--- src/rtl/mesha_prefetch_queue.sv ---
// ============================================================================
// Module   : mesha_prefetch_queue
// Brief    : Instruction prefetch queue with single-outstanding fetch FSM and
//            redirect/flush support. Optional same-cycle response bypass is
//            enabled by defining MESHA_PFQ_BYPASS_EN.
// Revision : 1.0 - initial release
// ============================================================================
`default_nettype none

module mesha_prefetch_queue #(
    parameter int                    DATA_WIDTH = 32,
    parameter int                    ADDR_WIDTH = 32,
    parameter int                    DEPTH      = 4,
    parameter logic [ADDR_WIDTH-1:0] RESET_PC   = '0
) (
    input  logic                       clk,
    input  logic                       rst,
    output logic                       imem_req,
    output logic [ADDR_WIDTH-1:0]      imem_addr,
    input  logic                       imem_gnt,
    input  logic                       imem_rvalid,
    input  logic [DATA_WIDTH-1:0]      imem_rdata,
    output logic                       out_valid,
    output logic [DATA_WIDTH-1:0]      out_instr,
    output logic [ADDR_WIDTH-1:0]      out_pc,
    input  logic                       out_ready,
    input  logic                       redirect_valid,
    input  logic [ADDR_WIDTH-1:0]      redirect_pc,
    output logic [$clog2(DEPTH):0]     fill_level
);

    localparam int                c_PTR_W = $clog2(DEPTH);
    localparam logic [c_PTR_W:0]  c_FULL  = (c_PTR_W+1)'(DEPTH);

    localparam logic [1:0] c_IDLE = 2'd0;
    localparam logic [1:0] c_WAIT = 2'd1;
    localparam logic [1:0] c_DROP = 2'd2;

    logic [1:0]            r_state;
    logic [ADDR_WIDTH-1:0] r_fetch_pc;
    logic [ADDR_WIDTH-1:0] r_pend_pc;
    logic [c_PTR_W-1:0]    r_head;
    logic [c_PTR_W-1:0]    r_tail;
    logic [c_PTR_W:0]      r_count;
    logic [DATA_WIDTH-1:0] r_instr_mem [DEPTH];
    logic [ADDR_WIDTH-1:0] r_pc_mem    [DEPTH];

    logic w_grant;
    logic w_resp;
    logic w_bypass;
    logic w_push;
    logic w_pop;
    logic w_q_valid;

    assign w_q_valid = (r_count != '0);

    // A request is only issued with a free slot, which stays reserved until the response.
    assign imem_req  = !rst && (r_state == c_IDLE) && (r_count < c_FULL) && !redirect_valid;
    assign imem_addr = r_fetch_pc;
    assign w_grant   = imem_req && imem_gnt;
    assign w_resp    = (r_state == c_WAIT) && imem_rvalid && !redirect_valid;

`ifdef MESHA_PFQ_BYPASS_EN
    assign w_bypass = w_resp && !w_q_valid && out_ready;
`else
    assign w_bypass = 1'b0;
`endif

    assign w_push     = w_resp && !w_bypass;
    assign w_pop      = w_q_valid && out_ready && !redirect_valid;
    assign out_valid  = w_q_valid || w_bypass;
    assign fill_level = r_count;

    always_comb begin
        out_instr = '0;
        out_pc    = '0;
        if (w_bypass) begin
            out_instr = imem_rdata;
            out_pc    = r_pend_pc;
        end else if (w_q_valid) begin
            out_instr = r_instr_mem[r_head];
            out_pc    = r_pc_mem[r_head];
        end
    end

    always_ff @(posedge clk) begin
        if (w_push) begin
            r_instr_mem[r_tail] <= imem_rdata;
            r_pc_mem[r_tail]    <= r_pend_pc;
        end
    end

    always_ff @(posedge clk or posedge rst) begin
        if (rst) begin
            r_state    <= c_IDLE;
            r_fetch_pc <= RESET_PC;
            r_pend_pc  <= RESET_PC;
            r_head     <= '0;
            r_tail     <= '0;
            r_count    <= '0;
        end else if (redirect_valid) begin
            r_fetch_pc <= redirect_pc;
            r_head     <= '0;
            r_tail     <= '0;
            r_count    <= '0;
            // A response landing with the redirect is simply dropped.
            case (r_state)
                c_WAIT:  r_state <= imem_rvalid ? c_IDLE : c_DROP;
                c_DROP:  if (imem_rvalid) r_state <= c_IDLE;
                default: r_state <= c_IDLE;
            endcase
        end else begin
            case (r_state)
                c_IDLE: begin
                    if (w_grant) begin
                        r_state    <= c_WAIT;
                        r_pend_pc  <= r_fetch_pc;
                        r_fetch_pc <= r_fetch_pc + ADDR_WIDTH'(4);
                    end
                end
                c_WAIT:  if (imem_rvalid) r_state <= c_IDLE;
                c_DROP:  if (imem_rvalid) r_state <= c_IDLE;
                default: r_state <= c_IDLE;
            endcase

            if (w_push) r_tail <= r_tail + c_PTR_W'(1);
            if (w_pop)  r_head <= r_head + c_PTR_W'(1);

            if (w_push && !w_pop) begin
                r_count <= r_count + (c_PTR_W+1)'(1);
            end else if (!w_push && w_pop) begin
                r_count <= r_count - (c_PTR_W+1)'(1);
            end
        end
    end

endmodule

`default_nettype wire

--- config.mk ---
export PLATFORM = asap7
export DESIGN_NAME = mesha_prefetch_queue
export DESIGN_NICKNAME = d
export VERILOG_FILES = /design/src/rtl/mesha_prefetch_queue.sv
export SDC_FILE = /design/constraint.sdc
export NUM_CORES = 1
export LEC_CHECK = 0
export BUFFER_PORTS_ARGS = -buffer_cell BUFx4_ASAP7_75t_R
export CAP_MARGIN = 20
export CORE_MARGIN = 1
export CORE_UTILIZATION = 54
export CORNER = WC
export DETAILED_ROUTE_END_ITERATION = 7
export GPL_TIMING_DRIVEN = 0
export PLACE_DENSITY = 0.76
export SETUP_SLACK_MARGIN = 2.0
export SLEW_MARGIN = 20
export SYNTH_ARGS = -nofsm -noshare
export SYNTH_HDL_FRONTEND = slang
export SYNTH_SLANG_ARGS = --single-unit
export TNS_END_PERCENT = 10
--- constraint.sdc ---
# times in ps, capacitances in fF
create_clock -name clk -period 700 [get_ports clk]
set_input_delay 0 -clock clk [delete_from_list [all_inputs] [get_ports clk]]
set_output_delay 0 -clock clk [all_outputs]
set_load 1 [all_outputs]
# [Word level (Yosys, flattened, before mapping)]
# Memory sizes are Yosys's and may differ from the RTL's.
# Index checks and enable logic that the tools add are counted.
[word_totals] register_bits=73 ramBits=256 out_inout_bits=101 n_memories=2
[classes] addsub=5 n_lt_le_gt_ge=1 n_eq_ne=3 n_mux=20 bitwise_logic=1 n_reduce_logical=24
[mem_list] name="r_instr_mem" words=4 width=32 rd=1 rd_ports_with_merged_regs=0 write_ports=1 line="45" rtl="logic [DATA_WIDTH-1:0] r_instr_mem [DEPTH];"
[mem_list] name="r_pc_mem" words=4 width=32 rd=1 rd_ports_with_merged_regs=0 write_ports=1 line="46" rtl="logic [ADDR_WIDTH-1:0] r_pc_mem [DEPTH];"
[ops] operator="2-to-1 mux 32 bit" n=5
[ops] operator="adder 32 x 3 -> 32 bit, second input constant" n=1
[ops] operator="2-to-1 mux 2 bit" n=8
[ops] operator="logical AND 1 bit" n=10
[ops] operator="2-to-1 mux 3 bit" n=3
[ops] operator="one-hot mux 2 bit (2 select lines)" n=2
[ops] operator="nonzero test 2 bit" n=4
[ops] operator="nonzero test 3 bit" n=2
[ops] operator="adder 2 x 1 -> 2 bit, second input constant" n=2
[ops] operator="zero test 1 bit" n=4
[ops] operator="adder 3 x 1 -> 3 bit, second input constant" n=1
[ops] operator="less-than comparator 3 bit, second input constant" n=1
[ops] operator="!= test 3 bit, second input constant" n=1
[ops] operator="AND reduction 3 bit" n=1
[ops] operator="subtractor 3 x 1 -> 3 bit, second input constant" n=1
[ops] operator="== test 2 x 1 -> 1 bit, second input constant" n=1
[ops] operator="== test 2 bit, second input constant" n=1
[ops] operator="zero test 2 bit" n=1
[ops] operator="2-to-1 mux 1 bit" n=2
[ops] operator="AND reduction 2 bit" n=1
[ops] operator="OR reduction 2 bit" n=1
[ops] operator="NOT 1 bit" n=1

# [Depth between registers and ports, before layout]
# Gate-level depths: netlist of the first run.
[logic_depth] ltp_word=8 depth_mapped=10 ltp_nobuf=8

# [Least setup slack after synthesis of the first run]
# OpenSTA, ideal clock, no wires.
[synth_path] path_kind="input to register" startpoint="input port rst" endpoint="register r_state[0]" arrival_time_ps=660.7 t_required_ps=666.7 slack_ps=6.0 cell_stages=6 n_path_buf=3 path_cell_list="INVx1 > AND5x1 > BUFx2 > BUFx2 > OA211x2 > BUFx2"
[synth_via] elab_chain_len=6
[synth_rtl] item="from (decl)" line="17" rtl="input logic rst,"
[synth_rtl] item="zero test 1 bit (no line)"
[synth_rtl] item="logical AND 1 bit (3 in series)" line="58" rtl="assign imem_req = !rst && (r_state == c_IDLE) && (r_count < c_FULL) && !redirect_valid;"
[synth_rtl] item="logical AND 1 bit" line="60" rtl="assign w_grant = imem_req && imem_gnt;"
[synth_rtl] item="!= test 3 bit (no line)"
[synth_rtl] item="to (signal assigned)" line="95" rtl="r_state <= c_IDLE;"
[synth_rtl] item="to (signal assigned)" line="108" rtl="c_WAIT: r_state <= imem_rvalid ? c_IDLE : c_DROP;"
[synth_rtl] item="to (signal assigned)" line="109" rtl="c_DROP: if (imem_rvalid) r_state <= c_IDLE;"
[synth_rtl] item="to (decl)" line="39" rtl="logic [1:0] r_state;"
# No other way between the ends.
# A chain may end at the register's enable or synchronous reset.

# [Worst setup path in the final report of the first run]
[layout_path] startpoint="register r_head[0]" endpoint="output port out_instr[22]"
[layout_via] elab_chain_len=2
[layout_rtl] item="from (decl)" line="42" rtl="logic [c_PTR_W-1:0] r_head;"
[layout_rtl] item="from (signal assigned)" line="127" rtl="if (w_pop) r_head <= r_head + c_PTR_W'(1);"
[layout_rtl] item="memory (4 x 32 bit)"
[layout_rtl] item="2-to-1 mux 32 bit" line="80" rtl="end else if (w_q_valid) begin"
[layout_rtl] item="to (decl)" line="24" rtl="output logic [DATA_WIDTH-1:0] out_instr,"
# No other way between the ends.

==> impl_metrics.toml, run 1 <==
[run_status]
status = "finished clean"

[place]
place_inst = 2126
place_hpwl_um = 3800
port_buffers = 170
place_congestion = 0.567

[die]
die_y_um = 22.5
start_util_pct = 54.8
die_w_um = 22.5
ios = 171
core_um2 = 413
dieArea_um2 = 505
num_rows = 75

[global_routing]
grt_max_degree = 31
grtUsageTotal_pct = 13.2
grt_pass1_wl_um = 8720
grt-ovfl-total = 0
grt_pass1_vias = 17200

[sta]
hold_viol_final = 0
period_minus_slack_ps = 571
finalClockSkew_ps = 13.1
setup_viol = 0
rsz0062_at_grt = "false"
period_share_pct = 81.6
hold_slack_ps = 10.3
fmax_ghz = 1.75
slew_violations = 0
slew_headroom_pct = 50.1
worstMarginPinSlew_ps = 160

[power_and_ir_drop]
total_power_uw = 1670
irDropWorstVdd_uv = 2930
power_density_nw_per_um2 = 5840
power_leakage_uw = 3.76

[finish]
utilization_pct = 69.0
antenna_cells = 0
fin_cells = 2523
nets = 2414
area_growth_syn_to_layout_pct = 26.0
drive_gt1_share_pct = 48.7

[critical_path]
end_kind = "output pin"
cpMaxStageDelayCell = "DFFASRHQNx1"
cp-startpoint = "r_head[0]"
cp_top_family = "buffers and inverters"
worst-path-max-fanout = 10
start_kind = "flop"
cp_cell_sequence = "BUFx2 > BUFx2 > BUFx2 > NAND2x1 > OA211x2 > OA21x2 > BUFx4"
r2r-start = "imem_addr[2]"
worst-setup-path-type = "flop to output pin"
worst_r2r_endpoint = "imem_addr[18]"
critPathMaxStageDelay_ps = 80
cp_common_cell = "BUFx2"
crit_arrival_ps = 571
r2r_cells = 8
path_buf_inv = 4
rrSetupSlack_ps = 155
critPathRequiredTime_ps = 700

[synthesis]
ys_seq_elements = 329
ys_types = 35
avgSynthCellArea_um2 = 0.131
netlist_instances = 1732
synth_area_um2 = 227
ys_seq_area_share_pct = 45.2
yosysWarnings = 1

[clocking]
clock_path_buffers = 3
clock-sinks = 329
cts_tree = "built"
cts_root_buffer = "BUFx4"
cts_resized = 0
clk_pin_slew_ps = 23
cts_setup_buffers = 0
holdBufCountCts = 312
numCtsBuffers = 41
h-tree-depth = 2
clk_latency_ps = 149

[hold_path]
hp-start = "imem_rdata[16]"
hp-class = "primary input to flop"
min_to = "r_instr_mem[2][16]"
holdPathStages = 6

[drt]
drc = 0
avgViaCountPerCell = 7.14
firstDrtPassIters = 4
drt-total-wl_um = 5570
drt_iter0_drc = 328
wl_per_cell_um = 2.21
via_count = 18000
ant_nets = 0

[run]
drv_cap = 0
==> Yosys cell counts, drive strengths merged <==
| master | n | share of area (%) |
|---|---|---|
| AND2 | 143 | 5.5 |
| AND3 | 11 | 0.42 |
| AND4 | 7 | 0.32 |
| AND5 | 5 | 0.26 |
| AO21 | 159 | 6.1 |
| AO22 | 5 | 0.29 |
| AO221 | 6 | 0.39 |
| AO222 | 1 | 0.077 |
| AO32 | 12 | 0.62 |
| AOI21 | 68 | 3.5 |
| AOI211 | 2 | 0.15 |
| AOI22 | 2 | 0.13 |
| BUF | 131 | 4.3 |
| DFFASRHQN | 73 | 12 |
| DFFHQN | 256 | 33 |
| FA | 1 | 0.090 |
| INV | 181 | 3.5 |
| NAND2 | 234 | 9.0 |
| NAND3 | 2 | 0.14 |
| NOR2 | 74 | 2.9 |
| NOR3 | 2 | 0.14 |
| OA21 | 162 | 7.3 |
| OA211 | 134 | 6.9 |
| OA31 | 1 | 0.097 |
| OAI21 | 4 | 0.21 |
| OAI22 | 1 | 0.064 |
| OR2 | 9 | 0.35 |
| OR3 | 26 | 1.0 |
| OR4 | 8 | 0.36 |
| OR5 | 7 | 0.36 |
| TIEHI | 1 | 0.019 |
| XNOR2 | 4 | 0.28 |
==> cell families (layout without fill, tap and decap cells) <==
kind of cell               after synthesis  in the layout  share of synthesized area [%]
AOI/OAI and AO/OA                      557            557                           25.9
xor gates and xnor gates                 4              4                          0.283
adders and majority gates                1              1                         0.0901
buffers and inverters                  312            881                           7.81
DFF                                    329            329                           45.2
other                                    1             73                         0.0193
and+or+nand+nor                        528            528                           20.8
==> where the power goes <==
part / internal (uW) / switching [uW]
sequential: 547 / 83.4
combinational: 407 / 281
clock: 189 / 156
total: 1140 / 520
==> how the worst max path moves through the flow <==
stage | end | slack, ps | cells after the start
floorplan | r_state[0] | 6 | 6
global placement | r_state[0] | -192 | 7
detailed placement | r_pc_mem[3][21] | 170 | 8
CTS | out_pc[13] | 125 | 7
global route | out_instr[23] | 100 | 7
finish | out_instr[22] | 129 | 7
==> state kept, by name (all words and copies together), names as in the netlist <==
register     cells
r_instr_mem    128
r_pc_mem       128
imem_addr       32
r_pend_pc       32
fill_level       3
r_head           2
r_state          2
r_tail           2
==> layout by cell type (no fill, tap or decap), drive strengths merged, types with 4 or more instances in the layout <==
master / count
BUF: 695
DFFHQN: 256
NAND2: 234
INV: 186
OA21: 162
AO21: 159
AND2: 143
OA211: 134
NOR2: 74
DFFASRHQN: 73
TIEHI: 73
AOI21: 68
OR3: 26
AO32: 12
AND3: 11
OR2: 9
OR4: 8
OR5: 7
AND4: 7
AO221: 6
AND5: 5
AO22: 5
XNOR2: 4
OAI21: 4
==> layout make-up <==
cell class | count | area [um2]
buffer | 131 | 9.75
clock buffer | 68 | 9.30
clock inverter | 5 | 0.365
fill | 2039 | 128
inverter | 181 | 7.98
multi-input combinational | 1090 | 106
sequential | 329 | 102
tap | 150 | 4.37
tie | 73 | 3.19
timing repair buffer | 496 | 41.6
==> metal layers <==
layer	vias to the layer above	wire length (um)	global-route usage, %
M2	9747	1940	29.2
M3	1208	2880	29.0
M4	156	602	3.14
M6	0	0	0
M7	-	0	0
M1	6906	-	-
M5	0	153	2.90
==> worst register-to-register path, delay by kind of cell, from the launching register on <==
| kind | cells | stage delay (ps) |
|---|---|---|
| AOI/OAI and AO/OA | 1 | 46 |
| buffers and inverters | 3 | 111 |
| and+or+nand+nor | 4 | 239 |
| DFF | 1 | 116 |
==> metrics by stage <==
step	TNS [ps]	cell area [um2]	setup slack, ps
after CTS	0	285	125
after floorplan	0	230	6.02
after global routing	0	285	99.7
after detailed placement	0	252	170
final	0	285	129
after global placement	-4205	251	-192
No activity file was read; power rests on OpenSTA's default activity.
==> run 2: changes to the inputs <==
clock period = 490 ps   (was 700 ps; I/O delays follow)
==> impl_metrics.toml, run 2 (same netlist as run 1, synthesis figures left out) <==
[run_status]
status = "finished with violations"
violations = "negative setup slack"

[critical_path]
worst-setup-path-type = "flop to output pin"
worst_r2r_endpoint = "fill_level[2]"
rrSetupSlack_ps = -9
r2r-start = "fill_level[1]"
worst-path-max-fanout = 10
r2r_cells = 10
start_kind = "flop"
crit_arrival_ps = 505
critPathRequiredTime_ps = 490
end_kind = "output pin"

[finish]
register_area_um2 = 102
utilization_pct = 69.8
antenna_cells = 0
multi_input_area_um2 = 107
layout_common_cells = "BUFx2 (374), DFFHQNx1 (256), NAND2x1 (234)"
nFillCells = 1961
final_common_cell = "BUFx2"
drive_gt1_share_pct = 48.3
area_growth_syn_to_layout_pct = 27.5
top_regs = "r_instr_mem (128), r_pc_mem (128)"
nets = 2388

[global_routing]
grtUsageTotal_pct = 13.3
grt_max_degree = 32
grt-ovfl-total = 0
grt_pass1_vias = 16900
grt_pass1_wl_um = 8740

[clocking]
cts_tree = "built"
clock-sinks = 329
clk_latency_ps = 149
numCtsBuffers = 42
cts_root_buffer = "BUFx4"
clock_path_buffers = 3
clk_pin_slew_ps = 23
h-tree-depth = 2

[sta]
hold_viol_final = 0
period_minus_slack_ps = 505
setup_viol = 56
worstMarginPinSlew_ps = 147
finalClockSkew_ps = 12.2
fin_ws_ps = -14.6
slew_headroom_pct = 54.1
rsz0062_at_grt = "true"
fmax_ghz = 1.98
slew_violations = 0
hold_slack_ps = 8.93
period_share_pct = 103

[power_and_ir_drop]
irDropWorstVdd_uv = 3950
power_leakage_uw = 3.91
power_density_nw_per_um2 = 8590

[die]
die_y_um = 22.5
die_w_um = 22.5
dieArea_um2 = 505
num_rows = 75
ios = 171
core_um2 = 413
start_util_pct = 54.8

[hold_path]
hp-class = "primary input to flop"
holdPathStages = 6
hp-start = "imem_rdata[6]"
min_to = "r_instr_mem[2][6]"

[run]
drv_cap = 0

[drt]
wl_per_cell_um = 2.26
drc = 0
via_count = 18000
drt-total-wl_um = 5660
ant_nets = 0
drt_iter0_drc = 489
avgViaCountPerCell = 7.19
firstDrtPassIters = 4

[place]
place_hpwl_um = 3770
place_congestion = 0.583
port_buffers = 170
-- run 2: changes by cell type in the layout (fill, tap and decap cells not counted), moves of 3 or more --
| cell | delta |
|---|---|
| BUFx8 | +4 |
| BUFx6f | +14 |
| BUFx3 | +24 |
| BUFx4f | +18 |
| BUFx12f | +13 |
| INVx3 | -3 |
| BUFx4 | -9 |
| BUFx2 | -88 |
-- run 2: through the flow --
stage	cell area, um2	power, uW	setup slack (ps)	std cells	TNS, ps
finish	289	2480	-14.6	2499	-463
global route	289	2560	-32.2	2499	-1707
floorplan	230	1520	4.20	1804	0
global placement	251	1840	-143	2124	-4675
CTS	287	2470	-15.6	2489	-600
detailed placement	252	1850	-43.2	2126	-2193
-- run 2: timing repair --
item	CTS	global route
resized for setup	122	21
pin swaps	9	16
hold buffers	282	10
gates cloned	1	0
hold endpoints to repair	242	12
setup buffers	4	0
endpoints found under the setup margin	198	170
-- run 2: metal layers --
| layer | wire (um) | track usage [%] | up-vias |
|---|---|---|---|
| M7 | 0 | 0 | - |
| M2 | 1970 | 29.5 | 9649 |
| M6 | 6 | 0 | 0 |
| M4 | 645 | 3.59 | 193 |
| M1 | - | - | 6856 |
| M3 | 2860 | 28.6 | 1256 |
| M5 | 173 | 3.00 | 4 |
-- run 2: where the power goes --
| group | switching, uW | internal, uW |
|---|---|---|
| clock | 226 | 304 |
| sequential | 118 | 782 |
| combinational | 413 | 634 |
-- run 2: area by class of cell --
type / count / share of cell area, %
Buffer: 131 / 4.64
Clock buffer: 73 / 3.61
Inverter: 181 / 2.76
Timing Repair Buffer: 469 / 14.0
Clock inverter: 3 / 0.0656
Sequential cell: 329 / 35.4
Multi-Input combinational cell: 1090 / 36.9
Tap cell: 150 / 1.51
Tie cell: 73 / 1.11
-- run 2: worst max path at each step --
stage,startpoint,to,slack (ps),depth (start not counted)
2_1_floorplan,rst,r_state[0],4,6
3_3_place_gp,rst,r_state[0],-143,7
3_5_place_dp,r_state[0],r_pc_mem[3][24],-43,8
4_1_cts,r_head[0],out_instr[26],-16,6
5_1_grt,r_head[0],out_instr[31],-32,6
6_report,r_head[0],out_instr[27],-15,6
-- run 2: critical path, stage by stage (launching register included) --
cell and delay, ps:
DFFASRHQNx1 92, BUFx6f 44, BUFx6f 41, BUFx4f 42, OA211x2 54, OA21x2 39
BUFx4 39
==> run 3: changes to the inputs <==
ABC_CLOCK_PERIOD_IN_PS = 490   (was unset)
CORE_UTILIZATION = 45   (was 54)
CTS_BUF_LIST = BUFx4_ASAP7_75t_R   (was unset)
PLACE_DENSITY = 0.66   (was 0.76)
==> impl_metrics.toml, run 3 (same netlist as run 1, synthesis figures left out) <==
[drt]
avgViaCountPerCell = 6.99
ant_nets = 0
drt-total-wl_um = 5840
via_count = 18000
firstDrtPassIters = 4
drt_iter0_drc = 325
drc = 0
wl_per_cell_um = 2.27

[global_routing]
grt_max_degree = 31
grt-ovfl-total = 0
grtUsageTotal_pct = 11.8
grt_pass1_wl_um = 8960
grt_pass1_vias = 17100

[clocking]
clk_latency_ps = 157
cts_tree = "built"
clock-sinks = 329
h-tree-depth = 2
numCtsBuffers = 57
clk_pin_slew_ps = 31
clock_path_buffers = 3
cts_root_buffer = "BUFx4"

[sta]
fmax_ghz = 1.94
worstMarginPinSlew_ps = 169
hold_viol_final = 0
fin_ws_ps = -24.2
period_share_pct = 105
finalClockSkew_ps = 16.0
fin_tns_setup_ps = -1010
slew_headroom_pct = 47.1
slew_violations = 0
rsz0062_at_grt = "true"
period_minus_slack_ps = 514
setup_viol = 66

[finish]
top_regs = "r_instr_mem (128), r_pc_mem (128)"
layout_common_cells = "BUFx2 (399), DFFHQNx1 (256), BUFx4 (232)"
fin_cells = 2573
nets = 2437
antenna_cells = 0
final_common_cell = "BUFx2"
nFillCells = 2570
fin_area_um2 = 291
utilization_pct = 58.6
area_growth_syn_to_layout_pct = 28.3
drive_gt1_share_pct = 49.4

[critical_path]
worst-path-max-fanout = 10
worst-setup-path-type = "flop to output pin"
start_kind = "flop"
crit_arrival_ps = 514
end_kind = "output pin"
critPathRequiredTime_ps = 490

[die]
num_rows = 82
dieArea_um2 = 597
die_y_um = 24.4
core_um2 = 496
start_util_pct = 45.7
ios = 171
die_w_um = 24.4

[place]
place_hpwl_um = 3930
place_inst = 2140
port_buffers = 170
place_congestion = 0.563
dpl_cell_area_um2 = 252

[power_and_ir_drop]
power.switching_uw = 774
irDropWorstVdd_uv = 2900
clkPwrFrac_pct = 19.0
power_leakage_uw = 3.92
p_sw_share_pct = 31.8
total_power_uw = 2430
p_int_uw = 1650
power_density_nw_per_um2 = 8360
power_frac_comb_pct = 44.0
power_frac_seq_pct = 37.0

[run_status]
violations = "negative setup slack"
status = "finished with violations"

[run]
drv_cap = 0

[hold_path]
hp-class = "primary input to flop"
==> run 3: cell count changes in the layout (fill, tap and decap cells not counted), moves of 5 or more <==
cell / before / now
BUFx3: 32 / 27
BUFx6f: 14 / 24
BUFx8: 40 / 0
BUFx4f: 29 / 14
INVx2: 1 / 16
BUFx4: 166 / 232
INVx1: 180 / 185
BUFx2: 374 / 399
==> run 3: critical path, cell delays in order (launching register included) <==
cell         delay (ps)
DFFASRHQNx1          95
BUFx6f               44
BUFx6f               40
BUFx4f               40
OA211x2              53
OA21x2               41
BUFx4                41
==> run 3: through the flow <==
stage | worst slack [ps] | hold slack [ps]
2_1_floorplan | 4.20 | 3.32
3_3_place_gp | -146 | 44.1
3_5_place_dp | -43.8 | 41.6
4_1_cts | -30.9 | 0.267
5_1_grt | -49.4 | 0.571
6_report | -24.2 | 13.8
==> run 3: final timing paths <==
check / from / end / slack [ps] / cells after the start
worst max-delay path: r_head[0] / out_instr[24] / -24 / 6
worst max register to register: imem_addr[2] / imem_addr[13] / -3 / 6
worst min register to register: r_pc_mem[2][14] / r_pc_mem[2][14] / 78 / 1
worst min-delay path: redirect_pc[7] / imem_addr[7] / 14 / 7
min in group asynchronous: rst / r_pend_pc[12] / 34 / 7
max in group asynchronous: rst / r_pend_pc[24] / 321 / 8
==> run 3: metal layers <==
| layer | global-route usage (%) | wire length, um |
|---|---|---|
| M7 | 0 | 0 |
| M6 | 0 | 0 |
| M5 | 2.62 | 169 |
| M4 | 3.10 | 564 |
| M3 | 25.3 | 2920 |
| M2 | 26.2 | 2190 |
==> run 3: power by group through the flow <==
stage	Sequential, uW	Combinational [uW]	Clock, uW
2_1_floorplan	899	617	0
3_3_place_gp	919	929	0
3_5_place_dp	920	935	0
4_1_cts	898	1070	467
6_report	899	1070	462
5_1_grt	907	1120	492
==> run 3: area by class of cell <==
cell class	count	area (um2)	area share [%]
Multi-Input combinational cell	1090	107	36.7
Sequential cell	329	102	35.2
Timing Repair Buffer	503	43.0	14.8
Buffer	131	13.5	4.64
Inverter	181	7.98	2.74
Clock buffer	77	7.86	2.70
Tap cell	164	4.78	1.64
Tie cell	73	3.19	1.10
Clock inverter	25	1.43	0.491
==> run 3: what timing repair did <==
action,in CTS,in global routing
pin swaps,15,13
endpoints found under the hold margin,242,8
setup buffers,4,1
endpoints found under the setup margin,198,161
gates resized for setup,134,21
hold buffers,320,5
gates cloned,1,0
